Note: the PDK is modified. The flow below ran on ASAP7 with modified .lib files, in which the cells' delays, pin capacitances and power were randomly rescaled. The results are therefore not those of the original ASAP7. The other PDK files (.lef, .gds, wire RC) are unchanged.

==> src/rtl/fifo_rr_drain_pkg.sv <==
// Shared types and helpers for the round-robin FIFO drain scheduler.
// Holds the FSM encoding and the rotating channel-index helper.
package fifo_rr_drain_pkg;

  typedef enum logic {
    ST_IDLE  = 1'b0,
    ST_GRANT = 1'b1
  } state_e;

  // Channel visited at step k of a search that starts just after 'last'.
  function automatic int next_ch(input int last, input int k, input int num_ch);
    return (last + k) % num_ch;
  endfunction

endpackage

==> src/rtl/fifo_rr_drain_rr_pick.sv <==
// Rotating priority picker: first requester after 'last', wrapping modulo NumCh.
// Purely combinational so any arbiter can reuse it.
module rr_pick
  import fifo_rr_drain_pkg::*;
#(
  parameter int NumCh  = 4,
  parameter int ChBits = $clog2(NumCh)
) (
  input  logic [NumCh-1:0]  req,
  input  logic [ChBits-1:0] last,
  output logic              found,
  output logic [ChBits-1:0] idx
);

  always_comb begin
    // NOTE: every output gets a default before the loop so no latch is inferred.
    found = 1'b0;
    idx   = '0;
    // Walk farthest-first so the nearest requester after 'last' overwrites and wins.
    for (int k = NumCh; k >= 1; k--) begin
      if (req[next_ch(int'(last), k, NumCh)]) begin
        found = 1'b1;
        idx   = ChBits'(next_ch(int'(last), k, NumCh));
      end
    end
  end

endmodule

==> src/rtl/fifo_rr_drain.sv <==
// Round-robin drain of NumCh upstream FIFOs into one tagged downstream FIFO.
// One grant at a time, bounded to BurstMax pops; output word is fully registered.
module fifo_rr_drain
  import fifo_rr_drain_pkg::*;
#(
  parameter int   Width    = 8,
  parameter int   NumCh    = 4,
  parameter int   BurstMax = 4,
  localparam int  ChBits   = $clog2(NumCh),
  localparam int  CntBits  = $clog2(BurstMax + 1)
) (
  input  logic                    clk,
  input  logic                    rst,
  input  logic [NumCh-1:0]        src_empty,
  output logic [NumCh-1:0]        src_rd_en,
  input  logic [NumCh*Width-1:0]  src_rd_data,
  input  logic                    dst_full,
  output logic                    dst_wr_en,
  output logic [ChBits+Width-1:0] dst_wr_data,
  output logic [ChBits-1:0]       grant_ch,
  output logic                    busy
);

  state_e                    state_q, state_d;
  logic [ChBits-1:0]         last_q, last_d;
  logic [ChBits-1:0]         grant_q, grant_d;
  logic [CntBits-1:0]        cnt_q, cnt_d;
  logic                      out_valid_q, out_valid_d;
  logic [ChBits+Width-1:0]   out_data_q, out_data_d;
  logic                      pick_found;
  logic [ChBits-1:0]         pick_idx;
  logic                      pop;

  rr_pick #(
    .NumCh  (NumCh),
    .ChBits (ChBits)
  ) u_pick (
    .req   (~src_empty),
    .last  (last_q),
    .found (pick_found),
    .idx   (pick_idx)
  );

  always_comb begin
    state_d     = state_q;
    last_d      = last_q;
    grant_d     = grant_q;
    cnt_d       = cnt_q;
    out_valid_d = out_valid_q;
    out_data_d  = out_data_q;
    pop         = 1'b0;
    src_rd_en   = '0;
    dst_wr_en   = out_valid_q && !dst_full;

    case (state_q)
      ST_IDLE: begin
        if (pick_found) begin
          grant_d = pick_idx;
          cnt_d   = '0;
          state_d = ST_GRANT;
        end
      end
      ST_GRANT: begin
        // A full downstream only stalls; it never releases the grant.
        pop = !src_empty[grant_q] && (!out_valid_q || !dst_full);
        if (src_empty[grant_q]) begin
          state_d = ST_IDLE;
          last_d  = grant_q;
        end else if (pop) begin
          cnt_d      = cnt_q + CntBits'(1);
          out_data_d = {grant_q, src_rd_data[int'(grant_q)*Width +: Width]};
          if (cnt_d == CntBits'(BurstMax)) begin
            state_d = ST_IDLE;
            last_d  = grant_q;
          end
        end
      end
      default: state_d = ST_IDLE;
    endcase

    // Reload wins over drain so a simultaneous pop and write keep one word per cycle.
    if (pop) begin
      out_valid_d = 1'b1;
    end else if (dst_wr_en) begin
      out_valid_d = 1'b0;
    end

    src_rd_en[grant_q] = pop && !rst;
    busy               = (state_q == ST_GRANT) || out_valid_q;
  end

  // NOTE: state registers use non-blocking assignments so every flop samples pre-edge values.
  always_ff @(posedge clk) begin
    if (rst) begin
      state_q     <= ST_IDLE;
      last_q      <= ChBits'(NumCh - 1);
      grant_q     <= '0;
      cnt_q       <= '0;
      out_valid_q <= 1'b0;
      out_data_q  <= '0;
    end else begin
      state_q     <= state_d;
      last_q      <= last_d;
      grant_q     <= grant_d;
      cnt_q       <= cnt_d;
      out_valid_q <= out_valid_d;
      out_data_q  <= out_data_d;
    end
  end

  assign dst_wr_data = out_data_q;
  assign grant_ch    = grant_q;

endmodule

==> config.mk <==
export PLATFORM = asap7
export DESIGN_NAME = fifo_rr_drain
export DESIGN_NICKNAME = d
export VERILOG_FILES = /design/src/rtl/fifo_rr_drain_pkg.sv /design/src/rtl/fifo_rr_drain_rr_pick.sv /design/src/rtl/fifo_rr_drain.sv
export SDC_FILE = /design/constraint.sdc
export NUM_CORES = 1
export LEC_CHECK = 0
export ABC_CLOCK_PERIOD_IN_PS = 330
export BUFFER_PORTS_ARGS = -buffer_cell BUFx2_ASAP7_75t_R
export CAP_MARGIN = 30
export CORE_MARGIN = 0.5
export CORE_UTILIZATION = 46
export CORNER = TC
export DETAILED_ROUTE_END_ITERATION = 12
export PLACE_DENSITY = 0.81
export SYNTH_ARGS = -nofsm -noshare
export SYNTH_HDL_FRONTEND = slang
export SYNTH_HIERARCHICAL = 1
export SYNTH_MINIMUM_KEEP_SIZE = 0
export SYNTH_SLANG_ARGS = --single-unit
export TC_NLDM_LIB_FILES = /design/modified/asap7sc7p5t_AO_RVT_TT_nldm_211120.lib /design/modified/asap7sc7p5t_INVBUF_RVT_TT_nldm_220122.lib /design/modified/asap7sc7p5t_OA_RVT_TT_nldm_211120.lib /design/modified/asap7sc7p5t_SIMPLE_RVT_TT_nldm_211120.lib /design/modified/asap7sc7p5t_SEQ_RVT_TT_nldm_220123.lib
==> constraint.sdc <==
# times in ps, capacitances in fF
create_clock -name clk -period 330 [get_ports clk]
set_input_delay 0 -clock clk [delete_from_list [all_inputs] [get_ports clk]]
set_output_delay 0 -clock clk [all_outputs]
set_load 2 [all_outputs]
==> asap7_excerpts/config.mk <==
# Some lines of asap7/config.mk
# The design's config.mk overrides what is set with ?=.
export DONT_USE_CELLS          = *x1p*_ASAP7* *xp*_ASAP7*
export DONT_USE_CELLS          += SDF* ICG*
export IO_PLACER_H             ?= M4
export IO_PLACER_V             ?= M5
export MIN_ROUTING_LAYER       ?= M2
export MIN_CLK_ROUTING_LAYER   ?= M4
export MAX_ROUTING_LAYER       ?= M7
==> asap7_excerpts/tech.lef <==
# Some lines of asap7/lef/asap7_tech_1x_201209.lef
LAYER M2
  TYPE ROUTING ;
  DIRECTION HORIZONTAL ;
  WIDTH 0.018 ;
  PITCH 0.045 0.036 ;
END M2
LAYER M3
  TYPE ROUTING ;
  DIRECTION VERTICAL ;
  PITCH 0.036 ;
  WIDTH 0.018 ;
END M3
LAYER M4
  TYPE ROUTING ;
  DIRECTION HORIZONTAL ;
  PITCH 0.048 ;
  WIDTH 0.024 ;
END M4
LAYER M5
  TYPE ROUTING ;
  DIRECTION VERTICAL ;
  PITCH 0.048 ;
  WIDTH 0.024 ;
END M5
LAYER M6
  TYPE ROUTING ;
  DIRECTION HORIZONTAL ;
  PITCH 0.064 ;
  WIDTH 0.032 ;
END M6
LAYER M7
  TYPE ROUTING ;
  DIRECTION VERTICAL ;
  PITCH 0.064 ;
  WIDTH 0.032 ;
  TYPE ROUTING ;
  DIRECTION VERTICAL ;
END M7
# Some lines of asap7/lef/asap7sc7p5t_28_R_1x_220121a.lef
SITE asap7sc7p5t
  CLASS CORE ;
  SIZE 0.054 BY 0.270 ;
END asap7sc7p5t
==> asap7_excerpts/setRC.tcl <==
# Some lines of asap7/setRC.tcl
# Resistance in kohm and capacitance in fF, per um of wire. Final timing uses extracted values instead.
set_layer_rc -layer M2 -resistance 4.62311E-02 -capacitance 1.84542E-01
set_layer_rc -layer M3 -resistance 3.63251E-02 -capacitance 1.53955E-01
set_layer_rc -layer M4 -resistance 2.03083E-02 -capacitance 1.89434E-01
set_layer_rc -layer M5 -resistance 1.93005E-02 -capacitance 1.71593E-01
set_layer_rc -layer M6 -resistance 1.18619E-02 -capacitance 1.76146E-01
set_layer_rc -layer M7 -resistance 1.25311E-02 -capacitance 1.47030E-01
set_wire_rc -signal -resistance 3.23151E-02 -capacitance 1.73323E-01
set_wire_rc -clock -resistance 5.13971E-02 -capacitance 1.44549E-01
==> asap7_excerpts/modified/cells.lib <==
/* modified .lib (not the original values) */
/* An excerpt, not the whole library; the values are the modified ones that the flow read. It holds,
   for a selection of cell families, the type with the most total area after synthesis (run 1). Some
   cells of the worst setup path after layout (run 1) are included. Some of that path's arcs have
   their delay table, with only the index points near the path's slews and loads. Where several
   tables fit an arc's edges, the slowest sets its delay; tables that set no delay on this path are
   left out. The other tables are samples, cut to their first index points. All files have the units
   and conditions of the first. Everything else is left out. */
/* /design/modified/asap7sc7p5t_AO_RVT_TT_nldm_211120.lib (modified) */
library (asap7sc7p5t_AO_RVT_TT_nldm_211120) {
  delay_model : table_lookup;
  capacitive_load_unit (1,ff);
  leakage_power_unit : "1pW";
  time_unit : "1ps";
  voltage_unit : "1V";
  nom_voltage : 0.7;
  lu_table_template (delay_template_7x7_x1) {
    variable_1 : input_net_transition;
    variable_2 : total_output_net_capacitance;
  }
  cell (AOI21x1_ASAP7_75t_R) {
    area : 0.11664;
    leakage_power () {
      value : 66.0187;
    }
    pin (Y) {
      direction : output;
      function : "(!A1 * !B) + (!A2 * !B)";
      timing () {
        related_pin : "A1";
        timing_sense : negative_unate;
        timing_type : combinational;
        cell_rise (delay_template_7x7_x1) {
          index_1 ("5, 10, 20");
          index_2 ("0.36, 0.72, 1.44");
          values ( \
            "12.4182, 14.7406, 19.203", \
            "14.3137, 16.6141, 21.1032", \
            "17.142, 19.9112, 24.8997" \
          );
        }
      }
    }
    pin (A1) {
      direction : input;
      capacitance : 1.10139;
    }
    pin (A2) {
      direction : input;
      capacitance : 0.953656;
    }
    pin (B) {
      direction : input;
      capacitance : 1.12303;
    }
  }
}
/* /design/modified/asap7sc7p5t_INVBUF_RVT_TT_nldm_220122.lib (modified) */
library (asap7sc7p5t_INVBUF_RVT_TT_nldm_211120) {
  lu_table_template (delay_template_7x7_x1) {
    variable_1 : input_net_transition;
    variable_2 : total_output_net_capacitance;
  }
  power_lut_template (power_template_7x7_x1) {
    variable_1 : input_transition_time;
    variable_2 : total_output_net_capacitance;
  }
  cell (BUFx2_ASAP7_75t_R) {
    area : 0.0729;
    leakage_power () {
      value : 94.1339;
    }
    pin (Y) {
      direction : output;
      function : "A";
    }
    pin (A) {
      direction : input;
      capacitance : 0.518251;
    }
  }
  cell (BUFx3_ASAP7_75t_R) {
    area : 0.08748;
    pin (Y) {
      direction : output;
      function : "A";
      timing () {
        related_pin : "A";
        timing_sense : positive_unate;
        timing_type : combinational;
        cell_rise (delay_template_7x7_x1) {
          index_1 ("10, 20, 40");
          index_2 ("1.44, 2.88");
          values ( \
            "20.3585, 23.2087", \
            "24.2752, 27.097", \
            "30.4962, 33.4021" \
          );
        }
      }
    }
    pin (A) {
      direction : input;
      capacitance : 0.610702;
    }
  }
  cell (INVx1_ASAP7_75t_R) {
    area : 0.04374;
    leakage_power () {
      value : 38.3691;
    }
    pin (Y) {
      direction : output;
      function : "!A";
      timing () {
        related_pin : "A";
        timing_sense : negative_unate;
        timing_type : combinational;
        cell_rise (delay_template_7x7_x1) {
          index_1 ("10, 20, 40");
          index_2 ("0.72, 1.44");
          values ( \
            "10.2652, 13.7068", \
            "13.68, 18.0169", \
            "18.5141, 24.4243" \
          );
        }
      }
      internal_power () {
        related_pin : "A";
        rise_power (power_template_7x7_x1) {
          index_1 ("5, 10");
          index_2 ("0.72, 1.44, 2.88");
          values ( \
            "0.159265, 0.163432, 0.166247", \
            "0.15227, 0.156202, 0.157406" \
          );
        }
      }
    }
    pin (A) {
      direction : input;
      capacitance : 0.588932;
    }
  }
}
/* /design/modified/asap7sc7p5t_OA_RVT_TT_nldm_211120.lib (modified) */
library (asap7sc7p5t_OA_RVT_TT_nldm_211120) {
  lu_table_template (delay_template_7x7_x1) {
    variable_1 : input_net_transition;
    variable_2 : total_output_net_capacitance;
  }
  power_lut_template (power_template_7x7_x1) {
    variable_1 : input_transition_time;
    variable_2 : total_output_net_capacitance;
  }
  cell (OA211x2_ASAP7_75t_R) {
    area : 0.11664;
    leakage_power () {
      value : 96.6521;
    }
    pin (Y) {
      direction : output;
      function : "(A1 * B * C) + (A2 * B * C)";
      timing () {
        related_pin : "B";
        timing_sense : positive_unate;
        timing_type : combinational;
        when : "(A1 * !A2 * C)";
        cell_rise (delay_template_7x7_x1) {
          index_1 ("20, 40");
          index_2 ("2.88, 5.76");
          values ( \
            "45.7926, 54.9212", \
            "51.9273, 61.1079" \
          );
        }
      }
      internal_power () {
        related_pin : "C";
        when : "(!A1 * A2 * B)";
        rise_power (power_template_7x7_x1) {
          index_1 ("5, 10, 20");
          index_2 ("1.44, 2.88");
          values ( \
            "0.151434, 0.156409", \
            "0.149848, 0.154934", \
            "0.148719, 0.153415" \
          );
        }
      }
    }
    pin (A1) {
      direction : input;
      capacitance : 0.624758;
    }
    pin (A2) {
      direction : input;
      capacitance : 0.661642;
    }
    pin (B) {
      direction : input;
      capacitance : 0.504079;
    }
    pin (C) {
      direction : input;
      capacitance : 0.517701;
    }
  }
}
/* /design/modified/asap7sc7p5t_SIMPLE_RVT_TT_nldm_211120.lib (modified) */
library (asap7sc7p5t_SIMPLE_RVT_TT_nldm_211120) {
  lu_table_template (delay_template_7x7_x1) {
    variable_1 : input_net_transition;
    variable_2 : total_output_net_capacitance;
  }
  cell (AND3x1_ASAP7_75t_R) {
    area : 0.08748;
    leakage_power () {
      value : 55.418;
    }
    pin (Y) {
      direction : output;
      function : "(A * B * C)";
      timing () {
        related_pin : "A";
        timing_sense : positive_unate;
        timing_type : combinational;
        cell_rise (delay_template_7x7_x1) {
          index_1 ("5, 10");
          index_2 ("0.72, 1.44, 2.88");
          values ( \
            "27.16, 31.8501, 39.8712", \
            "28.7668, 33.5156, 41.4445" \
          );
        }
      }
    }
    pin (A) {
      direction : input;
      capacitance : 0.548472;
    }
    pin (B) {
      direction : input;
      capacitance : 0.514304;
    }
    pin (C) {
      direction : input;
      capacitance : 0.51363;
    }
  }
  cell (NAND2x1_ASAP7_75t_R) {
    area : 0.08748;
    leakage_power () {
      value : 44.7054;
    }
    pin (Y) {
      direction : output;
      function : "(!A) + (!B)";
      timing () {
        related_pin : "B";
        timing_sense : negative_unate;
        timing_type : combinational;
        cell_rise (delay_template_7x7_x1) {
          index_1 ("40, 80");
          index_2 ("0.72, 1.44");
          values ( \
            "31.4633, 39.8468", \
            "42.7503, 54.3328" \
          );
        }
      }
    }
    pin (A) {
      direction : input;
      capacitance : 0.960478;
    }
    pin (B) {
      direction : input;
      capacitance : 0.960621;
    }
  }
  cell (NOR2x1_ASAP7_75t_R) {
    area : 0.08748;
    leakage_power () {
      value : 59.0852;
    }
    pin (Y) {
      direction : output;
      function : "(!A * !B)";
      timing () {
        related_pin : "A";
        timing_sense : negative_unate;
        timing_type : combinational;
        cell_rise (delay_template_7x7_x1) {
          index_1 ("5, 10, 20");
          index_2 ("0.72, 1.44, 2.88");
          values ( \
            "11.3953, 14.84, 21.6263", \
            "13.2414, 16.7134, 23.5349", \
            "16.1725, 20.0359, 26.894" \
          );
        }
      }
    }
    pin (A) {
      direction : input;
      capacitance : 1.22166;
    }
    pin (B) {
      direction : input;
      capacitance : 1.24096;
    }
  }
  cell (OR4x1_ASAP7_75t_R) {
    area : 0.10206;
    leakage_power () {
      value : 35.5308;
    }
    pin (Y) {
      direction : output;
      function : "(A) + (B) + (C) + (D)";
      timing () {
        related_pin : "A";
        timing_sense : positive_unate;
        timing_type : combinational;
        cell_fall (delay_template_7x7_x1) {
          index_1 ("5, 10, 20, 40");
          index_2 ("0.72, 1.44");
          values ( \
            "47.0027, 53.046", \
            "48.1657, 54.1889", \
            "51.6144, 57.6509", \
            "60.0987, 66.0924" \
          );
        }
      }
    }
    pin (A) {
      direction : input;
      capacitance : 0.661754;
    }
    pin (B) {
      direction : input;
      capacitance : 0.612559;
    }
    pin (C) {
      direction : input;
      capacitance : 0.608032;
    }
    pin (D) {
      direction : input;
      capacitance : 0.629628;
    }
  }
}
/* /design/modified/asap7sc7p5t_SEQ_RVT_TT_nldm_220123.lib (modified) */
library (asap7sc7p5t_SEQ_RVT_TT_nldm_220123) {
  lu_table_template (delay_template_7x7) {
    variable_1 : input_net_transition;
    variable_2 : total_output_net_capacitance;
  }
  power_lut_template (passive_power_template_7x1) {
    variable_1 : input_transition_time;
  }
  cell (DFFHQNx1_ASAP7_75t_R) {
    area : 0.2916;
    leakage_power () {
      value : 186.087;
    }
    pin (QN) {
      direction : output;
      function : "IQN";
    }
    pin (CLK) {
      direction : input;
      capacitance : 0.450999;
      internal_power () {
        when : "(!D * !QN)";
        fall_power (passive_power_template_7x1) {
          index_1 ("5, 10");
          values ( \
            "0.573837, 0.570405" \
          );
        }
      }
    }
    pin (D) {
      direction : input;
      capacitance : 0.530881;
    }
    ff (IQN,IQNN) {
      clocked_on : "CLK";
      next_state : "!D";
    }
  }
  cell (DFFHQNx2_ASAP7_75t_R) {
    area : 0.30618;
    pin (QN) {
      direction : output;
      function : "IQN";
      timing () {
        related_pin : "CLK";
        timing_sense : non_unate;
        timing_type : rising_edge;
        cell_fall (delay_template_7x7) {
          index_1 ("20, 40, 80");
          index_2 ("1.44, 2.88, 5.76");
          values ( \
            "63.8808, 70.0934, 79.7683", \
            "69.7163, 75.9219, 85.6008", \
            "77.7606, 83.9719, 93.6516" \
          );
        }
      }
    }
    pin (CLK) {
      direction : input;
      capacitance : 0.451116;
    }
    pin (D) {
      direction : input;
      capacitance : 0.531078;
    }
    ff (IQN,IQNN) {
      clocked_on : "CLK";
      next_state : "!D";
    }
  }
}
The following results are with the modified .lib, not the original.
# The excerpt's cells in the synthesized netlist (run 1)
# synth_cells_by_type
lib_cell	n	area_um2
DFFHQNx1	19	5.540
OA211x2	30	3.499
INVx1	45	1.968
NAND2x1	22	1.925
BUFx2	9	0.656
AND3x1	7	0.612
AOI21x1	5	0.583
OR4x1	5	0.510
BUFx3	2	0.175
NOR2x1	1	0.087
types not in the excerpt (15)	43	4.461
total	188	20.018

# Cell delays on the worst setup path of the routed design (run 1)
# Loads are pin plus wire capacitance. Wire resistance can move a delay away from a plain table lookup.
# layout_path_start
path_kind	reg2out
launch_clk_at_ps	54.9
# layout_path_arcs
lib_cell	arc	edge_in_out	wire_delay_in_ps	input_transition_ps	fanout	load_fF	cell_delay_ps	t_out_ps
DFFHQNx2	CLK to QN	rise to fall	0.0	38.6	4	4.94	82.3	137.2
NAND2x1	B to Y	fall to rise	0.3	40.5	1	0.66	30.9	168.3
OA211x2	B to Y	rise to rise	0.1	32.1	3	3.00	49.8	218.2
OAI21x1	A1 to Y	rise to fall	0.2	28.8	3	2.50	23.6	242.0
BUFx3	A to Y	fall to fall	0.2	41.7	2	1.46	34.0	276.2
OR4x1	A to Y	fall to fall	0.1	11.0	1	0.85	49.6	325.9
INVx1	A to Y	fall to rise	0.1	22.2	1	0.67	13.9	339.9
BUFx3	A to Y	rise to rise	0.0	14.8	1	2.11	23.5	363.4
# layout_capture
t_arrival_ps	363.6
t_required_ps	330.0
path_slack_ps	-33.6

The following results are with the modified .lib, not the original.
==> run_results.csv, run 1 <==
group,metric,value,unit
clock_tree,cts.sinks,19,
routing,avgViaCountPerCell,6.15,
global_routing,grt_usage,0.0904,
layout,drive_gt1_frac,0.508,
timing,final_hold_viol_count,0,
global_routing,overflow,0,
logic_synthesis,yosysTopAreaCell,"DFFHQNx1",
pwr,swShare,0.305,
die,boundaryPins,57,
run_status,violations,"setup timing",
logic_synthesis,yosysMostFrequentCell,"INVx1",
critical_path,cpMaxStageDelayCell,"DFFHQNx2",
min_path,hp-start,"rst",
critical_path,cp-start-kind,"register",
routing,m2Wirelength,168,um
timing,setup_viol,13,
critical_path,r2r_cells,8,
logic_synthesis,synth_nets,227,
clock_tree,cts_root_buf,"BUFx2",
min_path,min_path_type,"input pin to register",
pwr,ir_worst_vdd,2.96,mV
timing,fin_crit_sh,1.10,
routing,drtIter0Drc,0,
timing,rsz0062_at_grt,"true",
run_status,status,"finished with violations",
layout,antenna_cells,0,
critical_path,critPathTopFamily,"flip-flops",
timing,period_minus_slack,364,ps
logic_synthesis,synth_area,20.0,um2
critical_path,arrival,364,ps
routing,routed_wl,431,um
die,die_height,7.60,um
critical_path,critPathBufInv,3,
die,die_area,57.7,um2
global_routing,grt_first_pass_wirelength,676,um
pwr,power_frac_seq,0.320,
critical_path,cp.required,330,ps
layout,fin_area,28.0,um2
min_path,min_to,"dst_wr_data[8]",
die,die_w,7.60,um
logic_synthesis,synth_area_per_cell,0.106,um2
clock_tree,cts_buffers,3,
timing,finalMaxSlewViolations,0,
pwr,p_leak,17.1,nW
logic_synthesis,syn-instance-count,188,
timing,worst_slack,-33.6,ps
layout,utilization,0.662,
placed_design,hpwl,312,um
timing,worstMarginPinSlew,163,ps
critical_path,cpPeakStageDelay,82,ps
global_routing,grt_max_degree,23,
global_routing,grt_pass1_vias,1784,
min_path,min_path_cells,4,
pwr,pwr_density_cell,9490,nW/um2
clock_tree,clockBufferDepth,2,
pwr,internal-power,185,uW
pwr,switchingPower,81.0,uW
logic_synthesis,yosysSeqAreaShare,0.277,
timing,max_freq,2750,MHz
logic_synthesis,synth_flop_cell,"DFFHQNx1",
critical_path,path_class,"register to primary output",
clock_tree,cts_tree,"done",
logic_synthesis,synth-seq-cells,19,
logic_synthesis,yosysWarnings,33,
logic_synthesis,synthTopCellsByArea,"DFFHQNx1 (28%), OA211x2 (17%), INVx1 (9.8%)",
clock_tree,worstSkewPairLatency,56,ps
critical_path,reg2reg_setup_slack,-16,ps
routing,route.m3.wl,208,um
critical_path,crit-reg2reg-launch,"grant_ch[1]",
placed_design,gp_congestion,0.515,
placed_design,dpl_cell_area,25.9,um2
timing,maxSlewHeadroom,0.490,
pwr,pwr-share-clk,0.201,
pwr,p_comb_frac,0.479,
routing,drtAntennaViolNets,0,
critical_path,timing.rr.end,"dst_wr_data[2]",
critical_path,worst-path-max-fanout,4,
routing,vias,1919,
logic_synthesis,yosys.cell_types.count,25,
layout,syn2layout_area_growth,40.0,%
timing,fin_tns_setup,-257,ps
timing,finClkSkew,4.75,ps
job,cap_violations,0,
die,core,42.3,um2
critical_path,cp_common_cell,"BUFx3",
die,start_util,0.473,
clock_tree,clk_pin_slew,39,ps
routing,first_pass_iters,1,
die,core.rowCount,24,
routing,drc,0,
layout,nets,304,
routing,route.m4.wl,34,um
critical_path,crit_path_end_kind,"primary output",
logic_synthesis,synth_top_area_share,0.277,
placed_design,numPortBuffers,56,
clock_tree,htreeDepth,1,
critical_path,path_cells,"NAND2x1, OA211x2, OAI21x1, BUFx3, OR4x1, INVx1, BUFx3",
logic_synthesis,async_reset_ff_frac,0,
logic_synthesis,synthTopCellsByCount,"INVx1 (45), OA211x2 (30), NAND2x1 (22)",
routing,wl_per_cell,1.38,um
## metrics by stage
step / hold WS [ps] / std cells / setup WS (ps) / total power, mW
after global routing: 16.6 / 312 / -46.0 / 0.273
after detailed placement: 41.9 / 293 / 4.96 / 0.197
after floorplan: 12.2 / 188 / 0.266 / 0.163
after CTS: 15.9 / 309 / -32.9 / 0.261
after global placement: 41.7 / 293 / 8.18 / 0.196
final: 17.6 / 312 / -33.6 / 0.266
## kinds of logic after synthesis
group                  count (synthesis)  synth area share
and+or+nand+nor                       50             0.235
buffers and inverters                 59             0.149
AOI/OAI and AO/OA                     60             0.340
DFF                                   19             0.277
## worst min-delay path, cell delays in order
cell	delay [ps]
BUFx2	16
BUFx2	31
BUFx2	30
AOI211x1	14
## flip-flops by register name, summed over array words and instances, names as in the netlist
signal	cells
out_valid_q	1
state_q	1
cnt_q	3
grant_ch	2
last_q	2
dst_wr_data	10
## power groups by stage
stage          Combinational (mW)  Sequential (mW)  Clock, mW
5_1_grt                     0.132           0.0855     0.0553
3_3_place_gp                0.108           0.0880          0
3_5_place_dp                0.109           0.0880          0
4_1_cts                     0.123           0.0850     0.0531
6_report                    0.127           0.0851     0.0535
2_1_floorplan              0.0755           0.0875          0
## area by class of cell
type,count,area [um2]
timing repair buffer,83,6.94
sequential,19,5.55
multi-input combinational,110,11.6
fill,236,14.3
tap,48,1.40
inverter,48,2.14
clock buffer,4,0.423
## worst max-delay path by stage
stage                start             end  slack, ps  depth (start not counted)
2_1_floorplan  grant_ch[1]  dst_wr_data[7]        0.3                          6
3_3_place_gp   grant_ch[1]  dst_wr_data[1]          8                          6
3_5_place_dp   grant_ch[1]  dst_wr_data[2]          5                          6
4_1_cts        grant_ch[1]    src_rd_en[2]        -33                          7
5_1_grt        grant_ch[1]    src_rd_en[2]        -46                          7
6_report       grant_ch[1]    src_rd_en[2]        -34                          7
## metal layers
metal / up-vias / global-route usage / part of all wire
M7: - / 0 / 0
M6: 0 / 0 / 0
M5: 0 / 0.0381 / 0.046
M4: 31 / 0.0153 / 0.079
M3: 115 / 0.189 / 0.48
M2: 994 / 0.194 / 0.39
M1: 779 / - / -
## layout by cell type (no fill, tap or decap), drive strengths merged
| cell | n |
|---|---|
| NAND3 | 1 |
| AOI21 | 5 |
| AOI211 | 1 |
| INV | 48 |
| DFFHQN | 19 |
| OA211 | 30 |
| AO32 | 1 |
| AND4 | 2 |
| OR4 | 5 |
| AO21 | 6 |
| OAI21 | 11 |
| NAND2 | 23 |
| AND3 | 7 |
| OR2 | 2 |
| OA21 | 6 |
| OR5 | 1 |
| OR3 | 5 |
| BUF | 87 |
| NOR2 | 1 |
| AND2 | 3 |
## timing repair
action,CTS,global route
endpoints found under the setup margin,5,15
hold buffers,3,0
resized for setup,8,2
setup buffers,9,3
cloned,0,1
hold endpoints to repair,2,0
pin swaps,10,2
Note: power is estimated with default switching activity, not from simulation.
==> run 2, diff against run 1 <==
--- a/config.mk
+++ b/config.mk
@@ -8,11 +8,13 @@
 export ABC_CLOCK_PERIOD_IN_PS = 330
 export BUFFER_PORTS_ARGS = -buffer_cell BUFx2_ASAP7_75t_R
 export CAP_MARGIN = 30
+export CELL_PAD_IN_SITES_DETAIL_PLACEMENT = 1
+export CELL_PAD_IN_SITES_GLOBAL_PLACEMENT = 1
 export CORE_MARGIN = 0.5
-export CORE_UTILIZATION = 46
+export CORE_UTILIZATION = 33
 export CORNER = TC
 export DETAILED_ROUTE_END_ITERATION = 12
-export PLACE_DENSITY = 0.81
+export PLACE_DENSITY = 0.8
 export SYNTH_ARGS = -nofsm -noshare
 export SYNTH_HDL_FRONTEND = slang
 export SYNTH_HIERARCHICAL = 1
The following results are with the modified .lib, not the original.
==> run 2 against run 1 <==
The flow still finishes with violations (setup timing). Critical path type unchanged. Final cell count grew 1.9%. Clock power decreased by 27%. Via count fell by 3.4%. Core utilization fell by 18 points. Register-to-register slack better by 8 ps. Critical endpoint unchanged. Flip-flop and latch count is the same. Non-clock buffer count is 2 lower. Power decreased by 6.2%. Global-route usage shrank 1.0 points. Sequential power about the same.
==> run_results.csv, run 2 (same netlist as run 1, synthesis figures left out) <==
group,metric,value,unit
run_status,status,"finished with violations",
run_status,violations,"setup timing",
min_path,min_path_type,"input pin to register",
critical_path,path_cells,"NAND2x1, OA211x2, OAI21x1, BUFx3, OR4x1, INVx1, BUFx3",
pwr,power,249,uW
clock_tree,worstSkewPairLatency,55,ps
pwr,p_comb_frac,0.504,
critical_path,worst-path-max-fanout,5,
clock_tree,htreeDepth,1,
die,start_util,0.343,
placed_design,hpwl,368,um
critical_path,cp_common_cell,"BUFx3",
routing,drtIter0Drc,31,
placed_design,placedCellCount,303,
routing,avgViaCountPerCell,5.83,
routing,wl_per_cell,1.47,um
routing,drtAntennaViolNets,0,
critical_path,critPathBufInv,3,
critical_path,cpMaxStageDelayCell,"DFFHQNx2",
clock_tree,cts.sinks,19,
pwr,power_frac_seq,0.341,
layout,final_cell_mix,"BUFx2 (59), INVx1 (45), OA211x2 (30), NAND2x1 (22), BUFx3 (21)",
timing,finClkSkew,4.67,ps
placed_design,gp_congestion,0.498,
routing,vias,1853,
global_routing,grt_first_pass_wirelength,796,um
layout,drive_gt1_frac,0.504,
min_path,hp-start,"dst_full",
clock_tree,cts_root_buf,"BUFx2",
timing,maxSlewHeadroom,0.489,
clock_tree,clockBufferDepth,2,
pwr,p_leak,16.7,nW
layout,largest_reg_flops,10,
pwr,ir_worst_vdd,2.44,mV
timing,setup_viol,5,
clock_tree,clk_pin_slew,39,ps
layout,syn2layout_area_growth,39.6,%
global_routing,overflow,0,
routing,routed_wl,468,um
timing,worstMarginPinSlew,164,ps
layout,utilization,0.479,
pwr,pwr-share-clk,0.156,
global_routing,grt_pass1_vias,1913,
clock_tree,cts_tree,"done",
global_routing,grt_usage,0.0803,
clock_tree,cts_buffers,3,
layout,layout_commonest_cell,"BUFx2",
routing,drc,0,
routing,first_pass_iters,4,
die,core.rowCount,28,
die,core,58.4,um2
critical_path,critPathTopFamily,"simple AND/OR/NAND/NOR gates",
critical_path,crit_path_end_kind,"primary output",
timing,worst_slack,-40.0,ps
critical_path,crit_start,"grant_ch[1]",
critical_path,cpPeakStageDelay,85,ps
die,die_height,8.79,um
pwr,swShare,0.322,
die,boundaryPins,57,
layout,finalNonFillerCells,318,
timing,final_hold_viol_count,0,
timing,fin_crit_sh,1.12,
critical_path,path_class,"register to primary output",
critical_path,cp-start-kind,"register",
timing,finalMaxSlewViolations,0,
critical_path,cp.required,330,ps
placed_design,numPortBuffers,56,
layout,nets,302,
layout,antenna_cells,0,
pwr,pwr_density_cell,8930,nW/um2
pwr,internal-power,169,uW
die,die_w,8.79,um
job,cap_violations,0,
global_routing,grt_max_degree,22,
pwr,switchingPower,80.3,uW
critical_path,arrival,370,ps
timing,period_minus_slack,370,ps
timing,rsz0062_at_grt,"true",
timing,max_freq,2700,MHz
critical_path,crit-reg2reg-launch,"grant_ch[1]",
die,die_area,77.2,um2
-- run 2: changes by cell type in the layout (fill, tap and decap cells not counted) --
cell     previous run  this run
BUFx6f              5         3
AND2x2              1         2
AND2x4              2         1
BUFx10              1         0
BUFx12f             1         2
BUFx2              58        59
BUFx4               1         0
-- run 2: worst register-to-register path, stage by stage (launching register included) --
cell	delay, ps
DFFHQNx2	85
NAND2x1	31
OA211x2	50
OAI21x1	21
BUFx3	35
OR5x1	72
NAND3x1	32
-- run 2: through the flow --
stage	TNS, ps	setup slack, ps	instance area [um2]	hold slack [ps]
3_5_place_dp	0	5.75	26.3	42.5
5_1_grt	-207	-53.6	27.9	19.9
6_report	-140	-40.0	27.9	17.3
2_1_floorplan	0	0.266	20.0	12.2
3_3_place_gp	0	10.0	26.3	42.0
4_1_cts	-184	-45.4	27.6	13.0
-- run 2: final timing paths --
| kind | to | slack (ps) | cells past startpoint |
|---|---|---|---|
| hold reg to reg | dst_wr_data[8] | 70 | 1 |
| setup / recovery | src_rd_en[2] | -40 | 7 |
| setup reg to reg | cnt_q[1] | -8 | 6 |
| hold / removal | out_valid_q | 17 | 4 |
-- run 2: power groups by stage --
| stage | sequential (mW) | combinational (mW) | clock (mW) |
|---|---|---|---|
| final | 0.0850 | 0.126 | 0.0388 |
| after CTS | 0.0851 | 0.122 | 0.0393 |
| after global routing | 0.0856 | 0.131 | 0.0413 |
| after floorplan | 0.0875 | 0.0755 | 0 |
| after detailed placement | 0.0883 | 0.111 | 0 |
| after global placement | 0.0881 | 0.110 | 0 |
-- run 2: final cells by class --
| class | count | area (um2) |
|---|---|---|
| Fill cell | 460 | 30.4 |
| Multi-Input combinational cell | 110 | 11.5 |
| Timing Repair Buffer | 81 | 6.81 |
| Sequential cell | 19 | 5.55 |
| Inverter | 48 | 2.14 |
| Tap cell | 56 | 1.63 |
| Clock buffer | 4 | 0.292 |
-- run 2: what timing repair did --
| item | CTS | global route |
|---|---|---|
| resized for setup | 9 | 2 |
| pin swaps | 9 | 3 |
| hold buffers | 3 | 0 |
| setup buffers | 6 | 2 |
| endpoints found under the hold margin | 2 | 0 |
| endpoints found under the setup margin | 4 | 13 |
-- run 2: metal layers --
| metal | global-route usage | routed length [um] | vias up |
|---|---|---|---|
| M6 | 0 | 0 | 0 |
| M7 | 0 | 0 | - |
| M5 | 0.0281 | 19 | 0 |
| M3 | 0.160 | 230 | 108 |
| M4 | 0.0242 | 41 | 36 |
| M2 | 0.177 | 177 | 934 |
| M1 | - | - | 775 |
==> run 3, diff against run 2 <==
--- a/config.mk
+++ b/config.mk
@@ -15,6 +15,7 @@
 export CORNER = TC
 export DETAILED_ROUTE_END_ITERATION = 12
 export PLACE_DENSITY = 0.8
+export SETUP_SLACK_MARGIN = 20.0
 export SYNTH_ARGS = -nofsm -noshare
 export SYNTH_HDL_FRONTEND = slang
 export SYNTH_HIERARCHICAL = 1
The following results are with the modified .lib, not the original.
==> run 3 against run 2 <==
The run still ends with setup timing unresolved. Critical path depth shrank 1. Global-route usage is 0.40 points lower. Power up 1.1%. First-iteration DRC count stayed put.
==> run_results.csv, run 3 (same netlist as run 1, synthesis figures left out) <==
group,metric,value,unit
pwr,pwr_density_cell,8950,nW/um2
routing,m2Wirelength,176,um
timing,worst_slack,-22.6,ps
placed_design,numPortBuffers,56,
routing,routed_wl,464,um
routing,route.m3.wl,245,um
clock_tree,cts_root_buf,"BUFx2",
global_routing,grt_max_degree,21,
critical_path,path_class,"register to primary output",
die,core,58.4,um2
placed_design,pre_cts_ws,1.13,ps
critical_path,critPathTopFamily,"simple AND/OR/NAND/NOR gates",
clock_tree,clockBufferDepth,2,
routing,wl_per_cell,1.46,um
timing,max_freq,2840,MHz
pwr,ir_worst_vdd,2.74,mV
routing,avgViaCountPerCell,5.86,
routing,drc,0,
layout,final_cell_mix,"BUFx2 (60), INVx1 (44), OA211x2 (30), NAND2x1 (21), DFFHQNx1 (18)",
global_routing,grt_usage,0.0764,
run_status,violations,"setup timing",
critical_path,cp-start-kind,"register",
routing,route.m4.wl,29,um
min_path,min_to,"out_valid_q",
die,start_util,0.343,
clock_tree,clk_pin_slew,38,ps
routing,vias,1863,
die,core.rowCount,28,
critical_path,reg2reg_setup_slack,-14,ps
critical_path,arrival,353,ps
routing,first_pass_iters,3,
layout,finalNonFillerCells,318,
critical_path,cpPeakStageDelay,82,ps
timing,period_minus_slack,353,ps
critical_path,crit_path_end_kind,"primary output",
layout,largest_reg_flops,10,
placed_design,dpl_cell_area,26.0,um2
clock_tree,htreeDepth,1,
placed_design,hpwl,352,um
die,boundaryPins,57,
timing,fin_crit_sh,1.07,
min_path,hp-start,"rst",
clock_tree,worstSkewPairLatency,54,ps
die,die_w,8.79,um
critical_path,timing.rr.end,"cnt_q[1]",
layout,drive_gt1_frac,0.515,
clock_tree,cts_tree,"done",
clock_tree,cts.sinks,19,
global_routing,grt_pass1_vias,1907,
run_status,status,"finished with violations",
layout,syn2layout_area_growth,40.9,%
timing,worstMarginPinSlew,164,ps
timing,fin_hold_ws,17.6,ps
critical_path,crit-reg2reg-launch,"grant_ch[1]",
critical_path,r2r_cells,6,
layout,utilization,0.483,
min_path,min_path_type,"input pin to register",
timing,finalMaxSlewViolations,0,
timing,setup_viol,13,
layout,layout_commonest_cell,"BUFx2",
global_routing,grt_first_pass_wirelength,773,um
critical_path,worst-path-max-fanout,5,
layout,fin_area,28.2,um2
routing,drtIter0Drc,31,
min_path,min_path_cells,4,
job,cap_violations,0,
layout,antenna_cells,0,
global_routing,overflow,0,
timing,rsz0062_at_grt,"true",
critical_path,cp.required,330,ps
routing,drtAntennaViolNets,0,
placed_design,placedCellCount,299,
clock_tree,cts_buffers,3,
placed_design,gp_congestion,0.504,
timing,finClkSkew,4.68,ps
die,die_area,77.2,um2
critical_path,critPathBufInv,2,
die,die_height,8.79,um
pwr,p_leak,17.1,nW
critical_path,path_cells,"NAND2x1, OA211x2, OAI21x1, OR4x1, INVx1, BUFx3",
critical_path,cpMaxStageDelayCell,"DFFHQNx2",
timing,final_hold_viol_count,0,
timing,maxSlewHeadroom,0.488,
layout,nets,302,
run 3: power by group:
part	internal, mW	leakage, nW	total, mW	switching [mW]
combinational	0.0730	13.4	0.129	0.0556
sequential	0.0804	3.48	0.0856	0.00514
clock	0.0181	0.188	0.0381	0.0200
run 3: final cells by class:
| class | instances | area (um2) |
|---|---|---|
| tap | 56 | 1.63 |
| inverter | 48 | 2.16 |
| sequential | 19 | 5.55 |
| fill | 438 | 30.2 |
| clock buffer | 4 | 0.292 |
| multi-input combinational | 110 | 11.6 |
| timing repair buffer | 81 | 6.93 |
run 3: how the worst max path moves through the flow:
stage,start,endpoint,slack (ps),cells after the start
2_1_floorplan,grant_ch[1],cnt_q[1],10,5
3_5_place_dp,grant_ch[1],dst_wr_data[9],1,6
4_1_cts,grant_ch[1],src_rd_en[3],-30,6
6_report,grant_ch[1],src_rd_en[3],-23,6
3_3_place_gp,grant_ch[1],dst_wr_data[9],8,6
5_1_grt,grant_ch[1],src_rd_en[1],-32,6
run 3: per-stage QoR:
stage	power [mW]	TNS [ps]
after global routing	0.260	-295
final	0.252	-176
after detailed placement	0.196	0
after floorplan	0.164	0
after CTS	0.249	-277
after global placement	0.195	0
run 3: routing by layer:
| metal | part of all wire | track usage |
|---|---|---|
| M2 | 0.38 | 0.157 |
| M3 | 0.53 | 0.169 |
| M4 | 0.063 | 0.0220 |
| M5 | 0.028 | 0.0168 |
| M6 | 0 | 0 |
| M7 | 0 | 0 |
run 3: repair_timing:
item | in CTS | in global routing
pin swaps | 10 | 8
hold buffers | 3 | 0
gates resized for setup | 15 | 5
hold endpoints to repair | 2 | 0
gates cloned | 1 | 1
setup endpoints to repair | 20 | 22
setup buffers | 9 | 2
run 3: worst min-delay path, stage by stage:
cell	delay, ps
BUFx2	16
BUFx2	31
BUFx2	31
AOI21x1	13
